### src/rtl/cpu_pipe_pkg.sv
// Shared types and widths for the CPU pipeline stage registers.
package cpu_pipe_pkg;

    // Occupancy state of a pipeline stage register
    typedef enum logic [1:0] {
        EMPTY = 2'b00,
        ONE   = 2'b01,
        FULL  = 2'b10
    } pipe_state_t;

    // Payload widths for each stage boundary
    localparam int unsigned IFID_W  = 64;   // instruction, pc
    localparam int unsigned IDEX_W  = 185;  // 5x32 + 5x5
    localparam int unsigned EXMEM_W = 69;   // aluResult, writeData, writeReg
    localparam int unsigned MEMWB_W = 69;   // readData, aluResult, writeReg

    // ID/EX payload as packed by the decode stage
    typedef struct packed {
        logic [31:0] instruction;
        logic [31:0] pc;
        logic [31:0] readData1;
        logic [31:0] readData2;
        logic [31:0] signExt;
        logic [4:0]  readReg2;
        logic [4:0]  writeReg;
        logic [4:0]  Rs;
        logic [4:0]  Rt;
        logic [4:0]  Rd;
    } id_ex_t;

    // Number of held entries for a given state
    function automatic logic [1:0] occ_of(input pipe_state_t st);
        case (st)
            ONE:     return 2'd1;
            FULL:    return 2'd2;
            default: return 2'd0;
        endcase
    endfunction

endpackage

### src/rtl/pipe_sat_counter.sv
// Saturating event counter with synchronous clear; clear beats increment.
module pipe_sat_counter
    import cpu_pipe_pkg::*;
#(
    parameter int unsigned COUNT_W = 16
) (
    input  logic               clk,
    input  logic               reset,
    input  logic               inc,
    input  logic               clr,
    output logic [COUNT_W-1:0] cnt
);

    // Count up on inc, stick at all-ones, clear on clr
    always_ff @(posedge clk or negedge reset) begin
        if (!reset) begin
            cnt <= '0;
        end else if (clr) begin
            cnt <= '0;
        end else if (inc && (cnt != '1)) begin
            cnt <= cnt + COUNT_W'(1);
        end
    end

endmodule

### src/rtl/pipe_stage_skid.sv
// Pipeline stage register with valid/ready handshake, optional 2-entry skid,
// stall/flush controls and a bubble counter for performance monitoring.
module pipe_stage_skid
    import cpu_pipe_pkg::*;
#(
    parameter int unsigned DATA_W        = 185,
    parameter bit          SKID_EN       = 1'b1,
    parameter bit          ZERO_ON_FLUSH = 1'b1,
    parameter int unsigned COUNT_W       = 16
) (
    input  logic               clk,
    input  logic               reset,
    input  logic               stall,
    input  logic               flush,
    input  logic               in_valid,
    output logic               in_ready,
    input  logic [DATA_W-1:0]  in_data,
    output logic               out_valid,
    input  logic               out_ready,
    output logic [DATA_W-1:0]  out_data,
    output logic [1:0]         occupancy,
    output logic [COUNT_W-1:0] bubble_cnt,
    input  logic               clr_cnt
);

    pipe_state_t       state, state_nxt;
    logic [DATA_W-1:0] main_q, main_nxt;
    logic [DATA_W-1:0] skid_q, skid_nxt;
    logic              in_fire, out_fire;

    assign out_valid = (state != EMPTY);
    assign out_data  = main_q;
    assign occupancy = occ_of(state);
    assign in_fire   = in_valid & in_ready;
    assign out_fire  = out_valid & out_ready & ~stall & ~flush;

    // Upstream ready: registered-only path with skid, pass-through without
    always_comb begin
        in_ready = 1'b0;
        if (SKID_EN) begin
            in_ready = (state != FULL) & ~stall & ~flush & reset;
        end else begin
            in_ready = (~out_valid | out_ready) & ~stall & ~flush & reset;
        end
    end

    // State register
    always_ff @(posedge clk or negedge reset) begin
        if (!reset) begin
            state <= EMPTY;
        end else begin
            state <= state_nxt;
        end
    end

    // Next state and entry data; stall needs no branch since it masks both fires
    always_comb begin
        state_nxt = state;
        main_nxt  = main_q;
        skid_nxt  = skid_q;
        if (flush) begin
            state_nxt = EMPTY;
            if (ZERO_ON_FLUSH) begin
                main_nxt = '0;
                skid_nxt = '0;
            end
        end else begin
            case (state)
                EMPTY: begin
                    if (in_fire) begin
                        state_nxt = ONE;
                        main_nxt  = in_data;
                    end
                end
                ONE: begin
                    if (in_fire && out_fire) begin
                        main_nxt = in_data;
                    end else if (in_fire) begin
                        state_nxt = FULL;
                        skid_nxt  = in_data;
                    end else if (out_fire) begin
                        state_nxt = EMPTY;
                    end
                end
                FULL: begin
                    if (out_fire) begin
                        state_nxt = ONE;
                        main_nxt  = skid_q;
                    end
                end
                default: begin
                    state_nxt = EMPTY;
                end
            endcase
        end
    end

    if (ZERO_ON_FLUSH) begin : g_data_rst
        // Entry data registers, cleared by reset
        always_ff @(posedge clk or negedge reset) begin
            if (!reset) begin
                main_q <= '0;
                skid_q <= '0;
            end else begin
                main_q <= main_nxt;
                skid_q <= skid_nxt;
            end
        end
    end else begin : g_data_norst
        // Entry data registers; only the valid state is reset
        always_ff @(posedge clk) begin
            main_q <= main_nxt;
            skid_q <= skid_nxt;
        end
    end

    pipe_sat_counter #(
        .COUNT_W (COUNT_W)
    ) u_bubble_cnt (
        .clk   (clk),
        .reset (reset),
        .inc   (~out_valid),
        .clr   (clr_cnt),
        .cnt   (bubble_cnt)
    );

endmodule

### config.mk
export PLATFORM = asap7
export DESIGN_NAME = pipe_stage_skid
export DESIGN_NICKNAME = d
export VERILOG_FILES = /design/src/rtl/cpu_pipe_pkg.sv /design/src/rtl/pipe_sat_counter.sv /design/src/rtl/pipe_stage_skid.sv
export SDC_FILE = /design/constraint.sdc
export NUM_CORES = 1
export LEC_CHECK = 0
export ABC_AREA = 1
export BUFFER_PORTS_ARGS = -buffer_cell BUFx2_ASAP7_75t_R
export CORE_MARGIN = 3
export CORE_UTILIZATION = 40
export CORNER = TC
export DETAILED_ROUTE_END_ITERATION = 16
export PLACE_DENSITY_LB_ADDON = 0.05
export SYNTH_ARGS = -nofsm -noshare
export SYNTH_HDL_FRONTEND = slang
export SYNTH_SLANG_ARGS = --single-unit
### constraint.sdc
# times in ps, capacitances in fF
create_clock -name clk -period 420 [get_ports clk]
set_clock_uncertainty 5 [all_clocks]
set_input_delay 21 -clock clk [delete_from_list [all_inputs] [get_ports clk]]
set_output_delay 21 -clock clk [all_outputs]
set_load 2 [all_outputs]
== Yosys cells after proc, flatten, opt, wreduce, memory -nomap -nowiden ==
Cells that the tools add are included.
Widths: inputs -> output; s select.

* Register bits after elaboration: 388
* Logic and storage cells: 54

* Add/subtract/negate cells: 1
* Equality and inequality tests: 10
* Mux-type cells: 18
* Bitwise operators: 10
* Reduce and logical (&&, ||, !) cells: 11

{| class="wikitable"
|+ Operators by type and width
! kind !! number
|-
| $mux 185 || 7
|-
| $pmux 185 s3 || 1
|-
| $mux 16 || 2
|-
| $add 16x1->16 const B || 1
|-
| $ne 16x16->1 const B || 1
|-
| $mux 2 || 6
|-
| $ne 3x3->1 const B || 4
|-
| $reduce_and 4->1 || 2
|-
| $reduce_bool 2->1 || 4
|-
| $and 1x1->1 || 7
|-
| $pmux 2 s3 || 1
|-
| $ne 2x2->1 const B || 2
|-
| $ne 4x4->1 const B || 1
|-
| $pmux 2 s2 || 1
|-
| $reduce_bool 4->1 || 1
|-
| $not 1->1 || 3
|-
| $reduce_and 3->1 || 1
|-
| $eq 2x1->1 const B || 1
|-
| $eq 2x2->1 const B || 1
|-
| $logic_and 1x1->1 || 2
|-
| $logic_not 2->1 || 1
|}

== Depth between registers and ports, before layout ==
Gate-level depths: netlist (run 1).

* Depth in word-level cells: 9
* Gate-level depth with buffers: 12

== Cells and area by module ==
A second synthesis (run 1) with hierarchy kept.

* Cell total of the unflattened synthesis: 2238
* Area total of the unflattened synthesis: 329.902 um2

{| class="wikitable"
|+ By module, submodules not included
! module !! instances !! cells each !! area an instance (um2) !! seq. area each (um2)
|-
| pipe_stage_skid || 1 || 2096 || 311.050 || 141.018
|-
| pipe_sat_counter || 1 || 142 || 18.852 || 6.065
|}

== Worst setup path before layout (run 1) ==
No wires, ideal clock.

* Path type: register to register
* Start: register state[0]
* End: register skid_q[100]
* Setup time: 26.7 ps
* Data arrival time: 301.4 ps
* Data required time: 388.3 ps
* Slack: 86.8 ps
* Stages on the path, launching flop included: 11
* Buffers on the path: 2
* Period minus slack after synthesis: 333.2 ps
* Path through: DFFASRHQNx1 > INVx4 > OAI21x1 > NOR3x2 > NAND2x2 > NAND2x1 > NAND2x2 > BUFx2 > BUFx3 > NAND2x1 > OAI21x1

* Longest elaborated chain between the ends: 8
* Elaborated cells between the ends (all ways): 15
* Classes of those cells: eq/ne (3); bitwise (7); reduce/logical (5)

{| class="wikitable"
|+ Ends and longest elaborated chain
! what !! line !! source
|-
| start: declaration || pipe_stage_skid.sv:26 || <nowiki>pipe_state_t state, state_nxt;</nowiki>
|-
| start signal: assignment || pipe_stage_skid.sv:52 || <nowiki>state <= state_nxt;</nowiki>
|-
| $ne 2x2->1 || pipe_stage_skid.sv:41 || <nowiki>in_ready = (state != FULL) & ~stall & ~flush & reset;</nowiki>
|-
| $and 1x1->1 (3 in series) || pipe_stage_skid.sv:41 ||
|-
| $and 1x1->1 || pipe_stage_skid.sv:34 || <nowiki>assign in_fire = in_valid & in_ready;</nowiki>
|-
| $logic_and 1x1->1 || pipe_stage_skid.sv:76 || <nowiki>if (in_fire && out_fire) begin</nowiki>
|-
| $ne 2x2->1 (no source line) || -- ||
|-
| $reduce_and 3->1 (no source line) * || -- ||
|-
| end signal: assignment || pipe_stage_skid.sv:106 || <nowiki>skid_q <= skid_nxt;</nowiki>
|-
| end: declaration || pipe_stage_skid.sv:28 || <nowiki>logic [DATA_W-1:0] skid_q, skid_nxt;</nowiki>
|}

Mark *: on every way between the ends. The rest lies on a longest branch, timed or not.
A chain may end at the register's enable or synchronous reset.

== Worst setup path in the final report (run 1) ==
* Start: register state[0]
* End: register skid_q[43]

The elaborated chain is that of the path after synthesis.

==> impl_metrics.ini, run 1 <==
[place]
dpl.hpwl_um = 6470
portBuffers = 396
pre_cts_slack_ps = 37.3
gp_congestion = 0.564
place_area_um2 = 393

[sta]
fmax_mhz = 2380
rsz0062_at_grt = yes
final_max_slew_viol_count = 76
holdWs_ps = 3.34
worstMarginPinSlew_ps = 571
period_needed_ps = 420
timing.final.crit_share_pct = 100
finalHoldViolations = 0
setup_ws_ps = -0.374
tns_ps = -0.532
finalSetupViolCount = 2
relSlewSlack_pct = -78.4

[power]
power_frac_seq_pct = 32.9
peakVddDrop_uv = 5040
internal_power_mw = 2.00
pwr-share-clk_pct = 26.9
pwr-share-comb_pct = 40.1
power.leakage_nw = 324
p_switching_mw = 1.32
switching_share_pct = 39.7
powerDensity_nw_per_um2 = 7220

[final_layout]
nFillCells = 4769
syn_to_final_growth_pct = 32.5
fin_nets = 4027
antenna-diode-count = 0
drive_above_1_share_pct = 35.9
final_design_area_no_fill_um2 = 459
multi_input_area_um2 = 165
layout.area.seq_um2 = 147

[drt]
dr.first_iter.drc_count = 395
wirelength_um = 9680
wire_per_inst_um = 2.35
first_pass_iters = 6
drc = 0
vias_per_cell = 6.52
wl_m3_um = 4580
m2Wirelength_um = 3620
vias = 26900
drtAntennaViolNets = 0
route.m4.wl_um = 1040

[synthesis]
async_flop_share_pct = 100
netlist.area_leader.share_pct = 42.5
synth_top_area_cell = DFFASRHQNx1
ys_ff_latch = 388
synth_ff_type = DFFASRHQNx1
synth_seq_area_share_pct = 42.5
yosys-top-cells-count = 479 x NAND2x1, 401 x INVx1, 388 x DFFASRHQNx1, 385 x OAI21x1, 189 x NAND3x1
syn_avg_cell_area_um2 = 0.145
synth_area_leaders = DFFASRHQNx1 42%, OAI21x1 13%, NAND2x1 12%
syn_inst = 2382
synth_warnings = 1
yosysMostFrequentCell = NAND2x1
synth_area_um2 = 346
synth_cell_type_count = 29

[setup_path]
reg2reg_depth = 10
critPathKind = flip-flop to flip-flop
worstSetupEndpointType = flip-flop
cp_max_fo = 55
crit_arrival_ps = 489
worst_ep_required_time_ps = 489
crit_path_start_kind = flip-flop

[floorplan]
core_area_um2 = 857
dieArea_um2 = 1250
die_h_um = 35.4
die_w_um = 35.4
io_pins = 397
placementRows = 108
initial_core_util_pct = 40.4

[min_path]
hp-class = primary input to flip-flop
whs_path_depth = 6

[flow_run]
drv_cap = 0

[clock_tree]
clk_latency_ps = 97
cts_made_buffers = 24
cts-htree-levels = 1
cts_tree = built
cts-root-buf = BUFx8
cts.path.max_buffers = 3
clkTransAtPathRegs_ps = 17
cts_sinks = 388

[global_route]
grt_pass1_vias = 25100
grt_overflow_total = 0
grt_max_degree = 186
grt_util_all_layers_pct = 9.01
grt_pass1_wl_um = 14600

[run_status]
outcome = finished with violations
violations = max-slew violations, negative setup slack
==> power groups by stage <==
stage / Clock [mW] / Combinational [mW] / Sequential (mW)
2_1_floorplan: 0 / 0.888 / 1.10
5_1_grt: 0.941 / 1.41 / 1.10
3_3_place_gp: 0 / 1.20 / 1.11
3_5_place_dp: 0 / 1.20 / 1.11
6_report: 0.893 / 1.33 / 1.09
4_1_cts: 0.906 / 1.33 / 1.09
==> cells in the final DEF, fill, tap and decap left out <==
cell / synthesis / layout
AOI22x1: 185 / 185
XOR2x2: 5 / 5
NOR2x2: 3 / 3
BUFx24: 0 / 1
BUFx2: 100 / 1159
AND4x1: 1 / 1
NAND3x1: 189 / 189
INVx2: 3 / 2
BUFx6f: 6 / 32
BUFx3: 62 / 26
TIEHIx1: 1 / 388
INVx4: 1 / 3
AND3x1: 4 / 4
INVx1: 401 / 401
DFFASRHQNx1: 388 / 388
NOR3x2: 1 / 1
AND2x2: 10 / 10
INVx6: 0 / 1
NAND2x1: 479 / 479
AOI21x1: 13 / 13
OR3x1: 6 / 6
INVx11: 0 / 1
AOI211x1: 1 / 1
INVx3: 0 / 1
NOR3x1: 2 / 2
BUFx10: 0 / 13
BUFx16f: 0 / 22
NOR2x1: 22 / 22
OAI21x1: 385 / 385
NAND2x2: 93 / 93
AO21x1: 4 / 4
BUFx8: 7 / 10
==> area by class of cell <==
cell class                      count  area share (%)
Clock buffer                       39            2.13
Clock inverter                      3          0.0540
Inverter                          406            3.93
Multi-Input combinational cell   1403            36.0
Sequential cell                   388            32.1
Tap cell                          271            1.72
Tie cell                          388            3.70
Timing Repair Buffer             1224            20.4
==> cell families (layout without fill, tap and decap cells) <==
family	after synthesis	after routing	share of synthesized area [%]
AO/OA/AOI/OAI	588	588	21.4
XOR/XNOR	5	5	0.232
AND/OR/NAND/NOR	810	810	26.2
flip-flops	388	388	42.5
other	1	388	0.0126
buffers and inverters	590	1672	9.75
==> metal layers <==
metal	vias to the layer above	share of wire [%]	global-route usage, %
M7	-	0	0
M6	0	0	0
M5	2	4.5	2.48
M4	276	11	3.26
M3	1287	47	17.8
M2	15200	37	20.3
M1	10100	-	-
==> sequential cells by signal, indices dropped and copies added (netlist names) <==
signal / flops
out_data: 185
state: 2
skid_q: 185
u_bubble_cnt.cnt: 16
==> path summary, 6_finish.rpt <==
kind                                           from  slack [ps]             endpoint
worst max-delay path                       state[0]        -0.4           skid_q[43]
worst min-delay path                      out_ready           3        out_data[182]
worst max register to register             state[0]        -0.4           skid_q[43]
worst min register to register  u_bubble_cnt.cnt[3]          57  u_bubble_cnt.cnt[3]
max in group asynchronous                     reset          95         out_data[28]
min in group asynchronous                     reset           8        out_data[143]
==> repair_timing <==
item                                   CTS  global route
hold buffers                           674            86
gates resized for setup                  0             1
setup buffers                            0             1
setup endpoints to repair                0            22
endpoints found under the hold margin  598            69
==> through the flow <==
step	util (%)	power, mW	std cells
floorplan	-	1.99	2769
global placement	45.9	2.31	3319
detailed placement	45.9	2.32	3319
CTS	52.8	3.33	4035
global route	53.6	3.45	4122
finish	53.6	3.31	4122
==> worst max-delay path, stage by stage, from the launching register on <==
cell,delay [ps]
DFFASRHQNx1,77
INVx4,17
OAI21x1,31
NOR3x2,30
NAND2x2,22
NAND2x1,17
NAND2x2,26
BUFx8,47
NAND2x1,27
OAI21x1,13
BUFx2,26
Note: power is estimated with default switching activity, not from simulation.
==> run 2, diff against run 1 <==
--- a/config.mk
+++ b/config.mk
@@ -12,6 +12,7 @@
 export CORNER = TC
 export DETAILED_ROUTE_END_ITERATION = 16
 export PLACE_DENSITY_LB_ADDON = 0.05
+export SKIP_CTS_REPAIR_TIMING = 1
 export SYNTH_ARGS = -nofsm -noshare
 export SYNTH_HDL_FRONTEND = slang
 export SYNTH_SLANG_ARGS = --single-unit
==> impl_metrics.ini, run 2 (synthesis gave the netlist of run 1 again) <==
[run_status]
outcome = finished with violations
violations = negative hold slack

[global_route]
grt_overflow_total = 0
grt_max_degree = 186
grt_pass1_wl_um = 13600
grt_util_all_layers_pct = 8.54
grt_pass1_vias = 21500

[final_layout]
drive_above_1_share_pct = 34.6
final_cell_mix = 1076 x BUFx2, 479 x NAND2x1, 401 x INVx1, 388 x DFFASRHQNx1, 388 x TIEHIx1
final_cells = 4046
fin_nets = 3951
syn_to_final_growth_pct = 31.5
antenna-diode-count = 0
utilization_pct = 53.2
final_common_cell = BUFx2

[clock_tree]
cts.path.max_buffers = 3
clkTransAtPathRegs_ps = 17
cts_made_buffers = 24
cts-root-buf = BUFx8
cts_sinks = 388
clk_latency_ps = 97
cts-htree-levels = 1
cts_tree = built

[drt]
route.m4.wl_um = 1010
wl_m3_um = 4520
drc = 0
dr.first_iter.drc_count = 340
vias = 26700
vias_per_cell = 6.59
wirelength_um = 9670
drtAntennaViolNets = 0
first_pass_iters = 4
wire_per_inst_um = 2.39
m2Wirelength_um = 3670

[sta]
timing.final.crit_share_pct = 97.4
period_needed_ps = 409
final_max_slew_viol_count = 0
holdWs_ps = -47.6
relSlewSlack_pct = 12.1
worstMarginPinSlew_ps = 281
finalHoldViolations = 71
finalSetupViolCount = 0
fmax_mhz = 2450

[setup_path]
crit_cells = 10
crit_arrival_ps = 483
critPathSlowestCell = DFFASRHQNx1
cp_cell_sequence = INVx4 > OAI21x1 > NOR3x2 > NAND2x2 > NAND2x1 > NAND2x2 > BUFx10 > NAND2x1 > OAI21x1 > BUFx2
worst_ep_required_time_ps = 494
crit_path_start_kind = flip-flop
cp.buffers_inverters = 3
critPathKind = flip-flop to flip-flop
cp_max_fo = 79
worstSetupEndpointType = flip-flop
crit_family = simple AND/OR/NAND/NOR gates
slowest_delay_ps = 77
reg2reg_depth = 10

[power]
powerDensity_nw_per_um2 = 7240
peakVddDrop_uv = 5220
power.leakage_nw = 325

[floorplan]
core_area_um2 = 857
die_w_um = 35.4
placementRows = 108
dieArea_um2 = 1250
io_pins = 397
initial_core_util_pct = 40.4
die_h_um = 35.4

[place]
gp_congestion = 0.564
dpl.hpwl_um = 6470
dp_cells = 3319
portBuffers = 396

[flow_run]
drv_cap = 0

[min_path]
hp-class = primary input to flip-flop
whs_path_depth = 3
run 2: cell types whose count changed in the layout (fill, tap and decap cells not counted):
cell,change
BUFx24,+5
BUFx2,-83
BUFx6f,+1
BUFx16f,+1
BUFx8,-1
BUFx3,+1
run 2: report_power, final:
part           leakage [nW]  switching, mW  internal, mW
Sequential             61.7         0.0690          1.02
Combinational           248          0.834         0.479
Clock                  15.3          0.410         0.484
run 2: stage by stage:
step,instance area [um^2],setup slack (ps),total power [mW],hold slack [ps],setup TNS (ps)
floorplan,363,86.8,1.99,-5.16,0
global placement,393,41.6,2.31,23.2,0
detailed placement,393,37.3,2.32,23.3,0
CTS,403,33.2,3.21,-85.5,0
global route,455,-0.979,3.43,-52.6,-0.979
finish,455,11.1,3.30,-47.6,0
run 2: worst paths after layout:
| check | start | to | slack, ps |
|---|---|---|---|
| max | state[0] | skid_q[179] | 11 |
| min | in_data[118] | skid_q[118] | -48 |
| max reg2reg | state[0] | skid_q[179] | 11 |
| min reg2reg | u_bubble_cnt.cnt[3] | u_bubble_cnt.cnt[3] | 57 |
| max in group asynchronous | reset | out_data[28] | 103 |
| min in group asynchronous | reset | out_data[143] | 9 |
run 2: area by class of cell:
cell class,instances,area [um^2]
Fill cell,4777,401
Inverter,406,18.1
Tap cell,271,7.90
Tie cell,388,17.0
Clock buffer,39,9.77
Clock inverter,3,0.248
Timing Repair Buffer,1148,90.1
Sequential cell,388,147
Multi-Input combinational cell,1403,165
run 2: metal layers:
metal	part of all wire, %	track usage (%)	up-vias
M1	-	-	9912
M5	4.9	2.98	0
M3	47	16.0	1290
M7	0	0	-
M6	0	0	0
M4	10	3.46	277
M2	38	19.5	15200
run 2: worst register-to-register path, stage delays in order, from the launching register on:
cell         delay [ps]
DFFASRHQNx1          77
INVx4                16
OAI21x1              31
NOR3x2               30
NAND2x2              22
NAND2x1              17
NAND2x2              27
BUFx10               48
NAND2x1              79
OAI21x1              13
BUFx2                25
==> run 3, diff against run 2 <==
--- a/config.mk
+++ b/config.mk
@@ -8,7 +8,7 @@
 export ABC_AREA = 1
 export BUFFER_PORTS_ARGS = -buffer_cell BUFx2_ASAP7_75t_R
 export CORE_MARGIN = 3
-export CORE_UTILIZATION = 40
+export CORE_UTILIZATION = 59
 export CORNER = TC
 export DETAILED_ROUTE_END_ITERATION = 16
 export PLACE_DENSITY_LB_ADDON = 0.05
==> impl_metrics.ini, run 3 (synthesis gave the netlist of run 1 again) <==
[flow_run]
drv_cap = 0

[drt]
wire_per_inst_um = 2.28
wl_m3_um = 4420
route.m4.wl_um = 1320
wirelength_um = 8910
m2Wirelength_um = 2710
dr.first_iter.drc_count = 511
vias_per_cell = 6.85
vias = 26700
drc = 0
first_pass_iters = 6
drtAntennaViolNets = 0

[floorplan]
initial_core_util_pct = 60.2
io_pins = 397
placementRows = 88
dieArea_um2 = 913
die_h_um = 30.2
core_area_um2 = 575
die_w_um = 30.2

[clock_tree]
clk_latency_ps = 96
clkTransAtPathRegs_ps = 16
cts.path.max_buffers = 3
cts-root-buf = BUFx8
cts-htree-levels = 1
cts_made_buffers = 23
cts_tree = built
cts_sinks = 388

[setup_path]
crit_path_start_kind = flip-flop
crit_arrival_ps = 495
cp_max_fo = 76
critPathKind = flip-flop to flip-flop
worstSetupEndpointType = flip-flop
reg2reg_depth = 8
worst_ep_required_time_ps = 484

[sta]
holdWs_ps = -44.8
rsz0062_at_grt = no
finalHoldViolations = 43
fmax_mhz = 2320
tns_ps = -114
period_needed_ps = 431
relSlewSlack_pct = -36.4
timing.final.crit_share_pct = 103
worstMarginPinSlew_ps = 437
final_max_slew_viol_count = 159
finalSetupViolCount = 18
setup_ws_ps = -10.9

[run_status]
outcome = finished with violations
violations = negative hold slack, max-slew violations, negative setup slack

[place]
gp_congestion = 0.559
dpl.hpwl_um = 5850
pre_cts_slack_ps = 32.8
dp_cells = 3206
portBuffers = 396

[power]
powerDensity_nw_per_um2 = 7230
power.leakage_nw = 319
peakVddDrop_uv = 3100

[final_layout]
final_common_cell = BUFx2
antenna-diode-count = 0
utilization_pct = 78.1
drive_above_1_share_pct = 33.9
fin_nets = 3901
final_cell_mix = 1047 x BUFx2, 472 x NAND2x1, 401 x INVx1, 388 x DFFASRHQNx1, 388 x TIEHIx1
final_cells = 3900
syn_to_final_growth_pct = 29.7

[global_route]
grt_util_all_layers_pct = 10.5
grt_pass1_vias = 21300
grt_pass1_wl_um = 12500
grt_overflow_total = 0
grt_max_degree = 186

[min_path]
whs_path_depth = 3
hp-class = primary input to flip-flop
run 3: layout make-up:
class / count / area, um^2
clock inverter: 4 / 0.583
multi-input combinational: 1403 / 166
inverter: 406 / 18.0
fill: 2702 / 126
timing repair buffer: 1099 / 86.2
sequential: 388 / 147
tap: 176 / 5.13
clock buffer: 36 / 9.26
tie: 388 / 17.0
run 3: path summary, 6_finish.rpt:
| path | slack (ps) | startpoint | end |
|---|---|---|---|
| max reg2reg | -11 | state[0] | out_data[86] |
| max | -11 | state[0] | out_data[86] |
| min | -45 | in_data[94] | skid_q[94] |
| min reg2reg | 57 | u_bubble_cnt.cnt[1] | u_bubble_cnt.cnt[1] |
| max in group asynchronous | 135 | reset | skid_q[98] |
| min in group asynchronous | 4 | reset | skid_q[129] |
run 3: critical path, cell delays in order (launching register included):
cell,delay (ps)
DFFASRHQNx1,79
INVx4,17
NOR2x2,15
NAND2x1,20
BUFx24,34
BUFx24,40
AOI22x1,57
NAND3x1,22
NAND2x2,15
run 3: through the flow:
step	instance area, um^2	power, mW
floorplan	363	1.99
global placement	390	2.28
detailed placement	390	2.29
CTS	400	3.13
global route	449	3.35
finish	449	3.25
run 3: power breakdown:
part | switching (mW) | internal, mW | leakage, nW | total [mW]
clock | 0.390 | 0.463 | 14.7 | 0.853
sequential | 0.0719 | 1.02 | 61.7 | 1.09
combinational | 0.831 | 0.469 | 242 | 1.30
run 3: metal layers:
metal	GRT usage, %	share of wire, %	up-vias
M1	-	-	9811
M2	22.3	30	14700
M3	20.3	50	1899
M4	5.33	15	306
M5	3.83	5.0	4
M6	0	0.022	0
M7	0	0	-
